<file path="src/rtl/cpu_lsu.sv">
// In-order load/store unit with a DEPTH-entry request queue.
// Execute pushes LOAD/STORE requests. The head entry is issued to the memory
// port as a one-cycle strobe, and the unit waits in WAIT for the matching
// acknowledge. Load data goes back to writeback as a one-cycle pulse.
// Each access is bounded by a timeout, which sets a sticky error flag.
// flush drops every queued request that has not been issued yet.
module cpu_lsu #(
    parameter int DATA_W  = 32,
    parameter int ADDR_W  = 11,
    parameter int DEST_W  = 6,
    parameter int DEPTH   = 4,
    parameter int TIMEOUT = 255
) (
    input  logic                       clk,
    input  logic                       reset,
    input  logic                       flush,
    input  logic                       req_valid,
    output logic                       req_ready,
    input  logic                       req_is_store,
    input  logic [ADDR_W-1:0]          req_addr,
    input  logic [DATA_W-1:0]          req_wdata,
    input  logic [DEST_W-1:0]          req_dest,
    output logic                       mem_read,
    output logic                       mem_write,
    output logic [ADDR_W-1:0]          mem_adrs,
    output logic [DATA_W-1:0]          mem_wdata,
    input  logic [DATA_W-1:0]          mem_rdata,
    input  logic                       read_load_valid,
    input  logic                       write_store_valid,
    output logic                       wb_valid,
    output logic [DEST_W-1:0]          wb_dest,
    output logic [DATA_W-1:0]          wb_data,
    output logic                       busy,
    output logic [$clog2(DEPTH+1)-1:0] pending,
    output logic                       error
);

    localparam int PTR_W = $clog2(DEPTH);
    localparam int CNT_W = $clog2(DEPTH + 1);
    localparam int TO_W  = $clog2(TIMEOUT + 1);

    typedef enum logic [1:0] {
        ST_IDLE  = 2'd0,
        ST_ISSUE = 2'd1,
        ST_WAIT  = 2'd2
    } state_t;

    // Queue storage. The head entry is read directly, because the issue logic
    // needs it in the same cycle that it decides to leave IDLE.
    logic              q_is_store [DEPTH];
    logic [ADDR_W-1:0] q_addr     [DEPTH];
    logic [DATA_W-1:0] q_wdata    [DEPTH];
    logic [DEST_W-1:0] q_dest     [DEPTH];

    logic [PTR_W-1:0]  rd_ptr_reg;
    logic [PTR_W-1:0]  wr_ptr_reg;
    logic [CNT_W-1:0]  count_reg;

    state_t            state_reg, state_next;
    logic [TO_W-1:0]   wait_cnt_reg, wait_cnt_next;

    logic              mem_read_reg, mem_read_next;
    logic              mem_write_reg, mem_write_next;
    logic [ADDR_W-1:0] mem_adrs_reg, mem_adrs_next;
    logic [DATA_W-1:0] mem_wdata_reg, mem_wdata_next;
    logic              wb_valid_reg, wb_valid_next;
    logic [DEST_W-1:0] wb_dest_reg, wb_dest_next;
    logic [DATA_W-1:0] wb_data_reg, wb_data_next;
    logic              error_reg, error_next;

    logic              push;
    logic              pop;
    logic              head_is_store;
    logic [ADDR_W-1:0] head_addr;
    logic [DATA_W-1:0] head_wdata;
    logic [DEST_W-1:0] head_dest;
    logic              ack_match;

    // The full check uses the registered count only. A pop in the same cycle
    // therefore never frees a slot for a push.
    assign req_ready = (count_reg < CNT_W'(DEPTH));
    // A request that arrives in the same cycle as flush is dropped.
    assign push      = req_valid && req_ready && !flush;

    assign head_is_store = q_is_store[rd_ptr_reg];
    assign head_addr     = q_addr[rd_ptr_reg];
    assign head_wdata    = q_wdata[rd_ptr_reg];
    assign head_dest     = q_dest[rd_ptr_reg];

    // Only the acknowledge that matches the kind of access in flight counts.
    assign ack_match = head_is_store ? write_store_valid : read_load_valid;

    // Write the entry payload. Storage has no reset because the count qualifies every slot.
    always_ff @(posedge clk) begin
        if (push) begin
            q_is_store[wr_ptr_reg] <= req_is_store;
            q_addr[wr_ptr_reg]     <= req_addr;
            q_wdata[wr_ptr_reg]    <= req_wdata;
            q_dest[wr_ptr_reg]     <= req_dest;
        end
    end

    // Update the queue pointers and the occupancy count. A flush keeps only the in-flight head.
    always_ff @(posedge clk or posedge reset) begin
        if (reset) begin
            rd_ptr_reg <= '0;
            wr_ptr_reg <= '0;
            count_reg  <= '0;
        end else if (flush) begin
            if (state_reg != ST_IDLE) begin
                rd_ptr_reg <= pop ? rd_ptr_reg + PTR_W'(1) : rd_ptr_reg;
                wr_ptr_reg <= rd_ptr_reg + PTR_W'(1);
                count_reg  <= pop ? '0 : CNT_W'(1);
            end else begin
                wr_ptr_reg <= rd_ptr_reg;
                count_reg  <= '0;
            end
        end else begin
            if (push) begin
                wr_ptr_reg <= wr_ptr_reg + PTR_W'(1);
            end
            if (pop) begin
                rd_ptr_reg <= rd_ptr_reg + PTR_W'(1);
            end
            if (push && !pop) begin
                count_reg <= count_reg + CNT_W'(1);
            end else if (!push && pop) begin
                count_reg <= count_reg - CNT_W'(1);
            end
        end
    end

    // Compute the next FSM state and the next values of all registered outputs.
    always_comb begin
        state_next     = state_reg;
        wait_cnt_next  = wait_cnt_reg;
        pop            = 1'b0;
        mem_read_next  = 1'b0;
        mem_write_next = 1'b0;
        mem_adrs_next  = mem_adrs_reg;
        mem_wdata_next = mem_wdata_reg;
        wb_valid_next  = 1'b0;
        wb_dest_next   = wb_dest_reg;
        wb_data_next   = wb_data_reg;
        error_next     = error_reg;

        unique case (state_reg)
            ST_IDLE: begin
                mem_adrs_next  = '0;
                mem_wdata_next = '0;
                // A flush in IDLE empties the queue, so no issue is started that cycle.
                if ((count_reg != '0) && !flush) begin
                    state_next     = ST_ISSUE;
                    mem_read_next  = !head_is_store;
                    mem_write_next = head_is_store;
                    mem_adrs_next  = head_addr;
                    mem_wdata_next = head_is_store ? head_wdata : '0;
                end
            end
            ST_ISSUE: begin
                // Acknowledges during the strobe cycle are ignored.
                state_next    = ST_WAIT;
                wait_cnt_next = '0;
            end
            ST_WAIT: begin
                if (ack_match) begin
                    pop            = 1'b1;
                    state_next     = ST_IDLE;
                    mem_adrs_next  = '0;
                    mem_wdata_next = '0;
                    if (!head_is_store) begin
                        wb_valid_next = 1'b1;
                        wb_dest_next  = head_dest;
                        wb_data_next  = mem_rdata;
                    end
                end else if (wait_cnt_reg == TO_W'(TIMEOUT - 1)) begin
                    // Abandon the access. The entry is dropped and produces no writeback.
                    pop            = 1'b1;
                    error_next     = 1'b1;
                    state_next     = ST_IDLE;
                    mem_adrs_next  = '0;
                    mem_wdata_next = '0;
                end else begin
                    wait_cnt_next = wait_cnt_reg + TO_W'(1);
                end
            end
            default: begin
                state_next = ST_IDLE;
            end
        endcase
    end

    // Register the FSM state, the timeout counter and every output.
    always_ff @(posedge clk or posedge reset) begin
        if (reset) begin
            state_reg     <= ST_IDLE;
            wait_cnt_reg  <= '0;
            mem_read_reg  <= 1'b0;
            mem_write_reg <= 1'b0;
            mem_adrs_reg  <= '0;
            mem_wdata_reg <= '0;
            wb_valid_reg  <= 1'b0;
            wb_dest_reg   <= '0;
            wb_data_reg   <= '0;
            error_reg     <= 1'b0;
        end else begin
            state_reg     <= state_next;
            wait_cnt_reg  <= wait_cnt_next;
            mem_read_reg  <= mem_read_next;
            mem_write_reg <= mem_write_next;
            mem_adrs_reg  <= mem_adrs_next;
            mem_wdata_reg <= mem_wdata_next;
            wb_valid_reg  <= wb_valid_next;
            wb_dest_reg   <= wb_dest_next;
            wb_data_reg   <= wb_data_next;
            error_reg     <= error_next;
        end
    end

    assign mem_read  = mem_read_reg;
    assign mem_write = mem_write_reg;
    assign mem_adrs  = mem_adrs_reg;
    assign mem_wdata = mem_wdata_reg;
    assign wb_valid  = wb_valid_reg;
    assign wb_dest   = wb_dest_reg;
    assign wb_data   = wb_data_reg;
    assign error     = error_reg;
    assign pending   = count_reg;
    assign busy      = (count_reg != '0);

endmodule

</file>
<file path="config.mk">
export PLATFORM = asap7
export DESIGN_NAME = cpu_lsu
export DESIGN_NICKNAME = d
export VERILOG_FILES = /design/src/rtl/cpu_lsu.sv
export SDC_FILE = /design/constraint.sdc
export NUM_CORES = 1
export LEC_CHECK = 0
export BUFFER_PORTS_ARGS = -buffer_cell BUFx2_ASAP7_75t_R
export CORE_MARGIN = 1
export CORE_UTILIZATION = 59
export CORNER = BC
export CTS_CLUSTER_SIZE = 24
export DETAILED_ROUTE_END_ITERATION = 7
export GPL_TIMING_DRIVEN = 0
export PLACE_DENSITY = 0.78
export RECOVER_POWER = 50
export REMOVE_ABC_BUFFERS = 1
export SLEW_MARGIN = 30
export SYNTH_ARGS = -nofsm -noshare
export SYNTH_HDL_FRONTEND = slang
export SYNTH_SLANG_ARGS = --single-unit
</file>
<file path="constraint.sdc">
# times in ps, capacitances in fF
create_clock -name clk -period 265 [get_ports clk]
set_input_delay 0 -clock clk [delete_from_list [all_inputs] [get_ports clk]]
set_output_delay 0 -clock clk [all_outputs]
set_load 3 [all_outputs]
</file>
======== Word level (Yosys, flattened, before mapping) ========
Memories as Yosys holds them, arrays and structs flattened. A register that Yosys moved wholly into a read port is not among the register bits.
Index checks and enable logic that the tools add are counted.
word-level totals
  memories kept ........................... 4
  memory bits (writable) .................. 200
  output and inout bits ................... 90
  flip-flop bits (word level) ............. 96
  logic and storage cells ................. 93
  bits of input ports ..................... 88
memories
  name        words  width  read ports  clocked after memory_dff  write ports  RTL line  text
  q_wdata     4      32     1           0                         1            52        logic [DATA_W-1:0] q_wdata [DEPTH];
  q_addr      4      11     1           0                         1            51        logic [ADDR_W-1:0] q_addr [DEPTH];
  q_dest      4      6      1           1                         1            53        logic [DEST_W-1:0] q_dest [DEPTH];
  q_is_store  4      1      1           0                         1            50        logic q_is_store [DEPTH];
operators by class
  $add $sub $neg .......................... 5
  magnitude comparators ................... 1
  equal/unequal tests ..................... 8
  mux-type cells .......................... 40
  bitwise operators ....................... 2
  reductions and logical operators ........ 21
operators with widths
  operator               count
  $mux W32               4
  $pmux W32 S2           1
  $mux W11               3
  $pmux W11 S2           1
  $mux W2                9
  $mux W8                2
  $pmux W8 S2            1
  $mux W1                15
  $mux W3                3
  $reduce_and A3 Y1      3
  $add A8 B1 Y8 const B  1
  $eq A8 B8 Y1 const B   1
  $reduce_bool A2 Y1     4
  $ne A2 B2 Y1 const B   3
  $pmux W2 S3            1
  $reduce_bool A3 Y1     2
  $logic_and A1 B1 Y1    5
  $add A2 B1 Y2 const B  2
  $logic_not A1 Y1       4
  $reduce_and A2 Y1      2
  $add A3 B1 Y3 const B  1
  $lt A3 B3 Y1 const B   1
  $ne A3 B3 Y1 const B   1
  $sub A3 B1 Y3 const B  1
  5 further kinds        6

======== Depth between registers and ports, before layout ========
  depth in word-level cells ............... 8
  depth in mapped cells ................... 10
  gate-level depth less buffers ........... 9

======== Worst setup path after synthesis ========
OpenSTA, ideal clock, no wires.
  path kind ............................... register to register
  start point ............................. register rd_ptr_reg[0]
  end point ............................... register count_reg[2] (netlist: pending[2])
  library setup time ...................... 14.7 ps
  data required time ...................... 250.3 ps
  path buffers ............................ 2
  cell stages (with the launch flop) ...... 11
  arrival ................................. 235.9 ps
  clock period less this slack ............ 250.6 ps
  setup slack ............................. 14.4 ps
  cell sequence ........................... DFFASRHQNx1 -> BUFx4f -> OA211x2 -> BUFx6f -> OR3x1 -> AO31x2 -> NAND2x1 -> FAx1 -> INVx1 -> AND3x1 -> OA31x2
between the ends
  word-level cells in the longest chain between the ends .. 8
  elaborated cells on any way between the ends .. 10
  those cells by class .................... 5 x mux; 4 x reduce/logical; 1 x memory
RTL lines
  item                    RTL line  text
  start, declared         55        logic [PTR_W-1:0] rd_ptr_reg;
  start signal, assigned  111       rd_ptr_reg <= pop ? rd_ptr_reg + PTR_W'(1) : rd_ptr_reg;
  start signal, assigned  123       rd_ptr_reg <= rd_ptr_reg + PTR_W'(1);
  $mem_v2 Z4 W1 (*)       --
  $mux W1 (*)             91        assign ack_match = head_is_store ? write_store_valid : read_load_valid;
  $mux W1 (*)             166       if (ack_match) begin
  $mux W1 (*)             147       unique case (state_reg)
  $logic_not A1 Y1        125       if (push && !pop) begin
  $logic_and A1 B1 Y1     125
  $mux W3                 125
  $mux W3                 109       end else if (flush) begin
  end signal, assigned    113       count_reg <= pop ? '0 : CNT_W'(1);
  end signal, assigned    126       count_reg <= count_reg + CNT_W'(1);
  end signal, assigned    128       count_reg <= count_reg - CNT_W'(1);
  end, declared           57        logic [CNT_W-1:0] count_reg;
Mark *: on every way between the ends. The rest lies on a longest branch, timed or not.
A chain may end at the register's enable or synchronous reset.

======== Worst setup path after layout ========
  start point ............................. register rd_ptr_reg[1]
  end point ............................... register mem_wdata_reg[6] (netlist: mem_wdata[6])
between the ends
  word-level cells in the longest chain between the ends .. 4
  elaborated cells on any way between the ends .. 9
  those cells by class .................... 1 x eq/ne; 5 x mux; 1 x reduce/logical; 2 x memory
RTL lines
  item                                               RTL line  text
  $mem_v2 Z4 W1 or $mem_v2 Z4 W32 (tied branches)    --
  $mux W1 or $mux W32 (tied branches)                91, 157
  $mux W32, or another cell as far along             166
  $pmux W32 S2 or $reduce_and A2 Y1 (tied branches)  --
  end signal, assigned                               212       mem_wdata_reg <= mem_wdata_next;
  end, declared                                      65        logic [DATA_W-1:0] mem_wdata_reg, mem_wdata_next;
Several ways; a longest one is shown, not always the timed one.

==> impl_metrics.env <==
export IMPL_largest_reg_flops=128
export IMPL_worstPathArrival_ps=322
export IMPL_synth_cell_type_count=31
export IMPL_cts_root_buf="BUFx4"
export IMPL_firstDrtPassIters=4
export IMPL_nets=2347
export IMPL_synth_ff_type="DFFHQNx1"
export IMPL_wirelength_um=4980
export IMPL_grtUsageTotal_pct=13.4
export IMPL_finalMaxSlewViolations=0
export IMPL_holdPathStages=7
export IMPL_synth_compound_area_share_pct=23.3
export IMPL_path_cells="BUFx10 -> INVx13 -> OA211x2 -> BUFx6f -> NOR3x2 -> OA31x2 -> NOR2x2 -> BUFx6f -> OAI21x1"
export IMPL_cp_data_required_time_ps=318
export IMPL_yosys_warnings=1
export IMPL_worst_pin_slew_ps=155
export IMPL_finalSetupViolations=13
export IMPL_rrSetupSlack_ps=-4
export IMPL_dp_slack_ps=-266
export IMPL_finalHoldViolCount=0
export IMPL_ys_ff_latch=302
export IMPL_ios=178
export IMPL_clk_latency_ps=70
export IMPL_clockBufferDepth=3
export IMPL_period_minus_slack_ps=269
export IMPL_max_freq_ghz=3.72
export IMPL_slew_headroom_pct=51.6
export IMPL_core_area_um2=338
export IMPL_vias=16500
export IMPL_layout_common_cells="643 x BUFx2, 233 x AO21x1, 203 x NOR2x1"
export IMPL_cap_violations=0
export IMPL_status="complete, but fails checks"
export IMPL_min_path_type="input pin to flip-flop"
export IMPL_path_max_fanout=8
export IMPL_syn2layout_area_growth_pct=33.7
export IMPL_cp_common_cell="BUFx6f"
export IMPL_cts_sinks=302
export IMPL_timing_reg2reg_worst_path_depth=9
export IMPL_min_to="wb_data[13]$_DFFE_PP0P_"
export IMPL_diodes=0
export IMPL_cts_made_buffers=35
export IMPL_regToRegEndpoint="mem_wdata[6]$_DFFE_PP0P_"
export IMPL_rsz0062_at_grt="yes"
export IMPL_path_class="flip-flop to flip-flop"
export IMPL_clk_pin_slew_ps=12
export IMPL_powerDensity_nw_per_um2=38500
export IMPL_die_area_um2=418
export IMPL_clock_skew_ps=5.59
export IMPL_synthAdderAreaFrac_pct=0.102
export IMPL_grt_max_degree=51
export IMPL_grt_first_pass_wirelength_um=7250
export IMPL_hold_ws_ps=4.79
export IMPL_synth_xor_area_share_pct=0.399
export IMPL_min_period_over_period_pct=101
export IMPL_cts_htree_levels=2
export IMPL_fp_row_count=68
export IMPL_synth_simple_area_share_pct=19.6
export IMPL_drive_gt1_share_pct=43.2
export IMPL_wl_per_cell_um=2.06
export IMPL_cpPeakStageDelay_ps=46
export IMPL_die_y_um=20.4
export IMPL_crit_slowest_cell="DFFASRHQNx1"
export IMPL_end_kind="flip-flop"
export IMPL_async_flop_share_pct=33.8
export IMPL_syn_area_um2=201
export IMPL_die_w_um=20.4
export IMPL_cts_tree="done"
export IMPL_p_leak_nw=153
export IMPL_syn_area_per_cell_um2=0.133
export IMPL_yosysSeqAreaShare_pct=48.3
export IMPL_fin_ws_ps=-3.89
export IMPL_ir_worst_vdd_mv=10.5
export IMPL_r2r_start="rd_ptr_reg[1]$_DFFE_PP0P_"
export IMPL_place_congestion=0.546
export IMPL_start_util_pct=59.4
export IMPL_failed_checks="negative setup slack"
export IMPL_hpwlAfterDp_um=2420
export IMPL_finalSetupTns_ps=-23.5
export IMPL_synth_comb_area_leader="compound AO/OA/AOI/OAI gates"
export IMPL_numPortBuffers=177
export IMPL_drtIter0Drc=358
export IMPL_vias_per_cell=6.83
export IMPL_drc_errors=0
export IMPL_postRouteAntennaNets=0
export IMPL_syn_inst=1512
export IMPL_hold_start="mem_rdata[13]"
export IMPL_top_regs="q_wdata: 128 flops, q_addr: 44 flops"
export IMPL_crit_path_start_kind="flip-flop"
export IMPL_utilization_pct=79.4
export IMPL_grt_ovfl_total=0
export IMPL_top_register="q_wdata"
export IMPL_grt_pass1_vias=14800
export IMPL_final_common_cell="BUFx2"
[cells by family after synthesis]
kind of cell             after synthesis
AO/OA/AOI/OAI                        458
XOR/XNOR                               5
adder cells (fa/ha/maj)                1
buffers and inverters                304
flip-flops                           302
other                                  1
AND/OR/NAND/NOR                      441
[cells in the mapped netlist (2+ instances only)]
library cell / n / share of area (%)
OA21x2: 44 / 2.2
AND2x2: 7 / 0.30
BUFx2: 97 / 3.5
OR3x1: 48 / 2.1
AND4x1: 16 / 0.81
AO31x2: 2 / 0.23
NOR2x1: 204 / 8.9
OR2x2: 46 / 2.0
NAND2x1: 96 / 4.2
DFFASRHQNx1: 102 / 19
OAI21x1: 83 / 4.8
DFFHQNx1: 200 / 29
XNOR2x2: 5 / 0.40
OA211x2: 90 / 5.2
INVx1: 195 / 4.2
OR4x1: 5 / 0.25
AO21x1: 233 / 10
BUFx3: 9 / 0.39
AND3x1: 14 / 0.61
OA31x2: 5 / 0.54
[per-stage QoR]
stage	power [mW]	cell area [um2]	instances
final	10.3	268	2420
after global placement	7.98	214	1818
after CTS	10.1	262	2333
after global routing	10.6	268	2420
after floorplan	7.30	197	1505
after detailed placement	8.25	221	1845
[timing repair]
| item | in CTS | in global routing |
|---|---|---|
| resized for setup | 22 | 7 |
| setup buffers | 27 | 27 |
| hold buffers | 390 | 57 |
| pin swaps | 14 | 34 |
| cloned | 9 | 3 |
| endpoints found under the setup margin | 98 | 86 |
| endpoints found under the hold margin | 317 | 39 |
[report_power, final]
group          internal, mW  total [mW]  switching, mW
registers              3.21        3.83          0.622
logic                  2.65        5.16           2.51
clock network         0.753        1.35          0.596
total                  6.61        10.3           3.72
[final cells by class]
| type | count | area, um2 |
|---|---|---|
| Timing Repair inverter | 2 | 0.233 |
| Clock inverter | 2 | 0.0875 |
| Clock buffer | 61 | 8.30 |
| Tie cell | 102 | 4.46 |
| Fill cell | 1480 | 69.6 |
| Inverter | 196 | 8.82 |
| Sequential cell | 302 | 97.0 |
| Multi-Input combinational cell | 914 | 89.0 |
| Timing Repair Buffer | 705 | 56.7 |
| Tap cell | 136 | 3.97 |
[layer usage]
metal  global-route usage [%]  wire [um]  part of all wire [%]
M2                       29.8       1640                    33
M3                       29.5       2540                    51
M4                       3.16        651                    13
M5                       2.35        156                   3.1
M6                          0          0                     0
M7                          0          0                     0
[critical path: cells and delay by family (launching register included)]
family | cells | cell delay (ps)
buffers and inverters | 4 | 68
AO/OA/AOI/OAI | 3 | 86
flip-flops | 1 | 46
AND/OR/NAND/NOR | 2 | 34
[worst max-delay path by stage]
stage	end	startpoint
floorplan	wb_data[0]$_DFFE_PP0P_	rd_ptr_reg[0]$_DFFE_PP0P_
global placement	wb_data[29]$_DFFE_PP0P_	rd_ptr_reg[0]$_DFFE_PP0P_
detailed placement	wb_data[19]$_DFFE_PP0P_	rd_ptr_reg[1]$_DFFE_PP0P_
CTS	pending[2]$_DFFE_PP0P_	rd_ptr_reg[1]$_DFFE_PP0P_
global route	mem_wdata[2]$_DFFE_PP0P_	rd_ptr_reg[1]$_DFFE_PP0P_
finish	mem_wdata[6]$_DFFE_PP0P_	rd_ptr_reg[1]$_DFFE_PP0P_
Note: power is estimated with default switching activity, not from simulation.
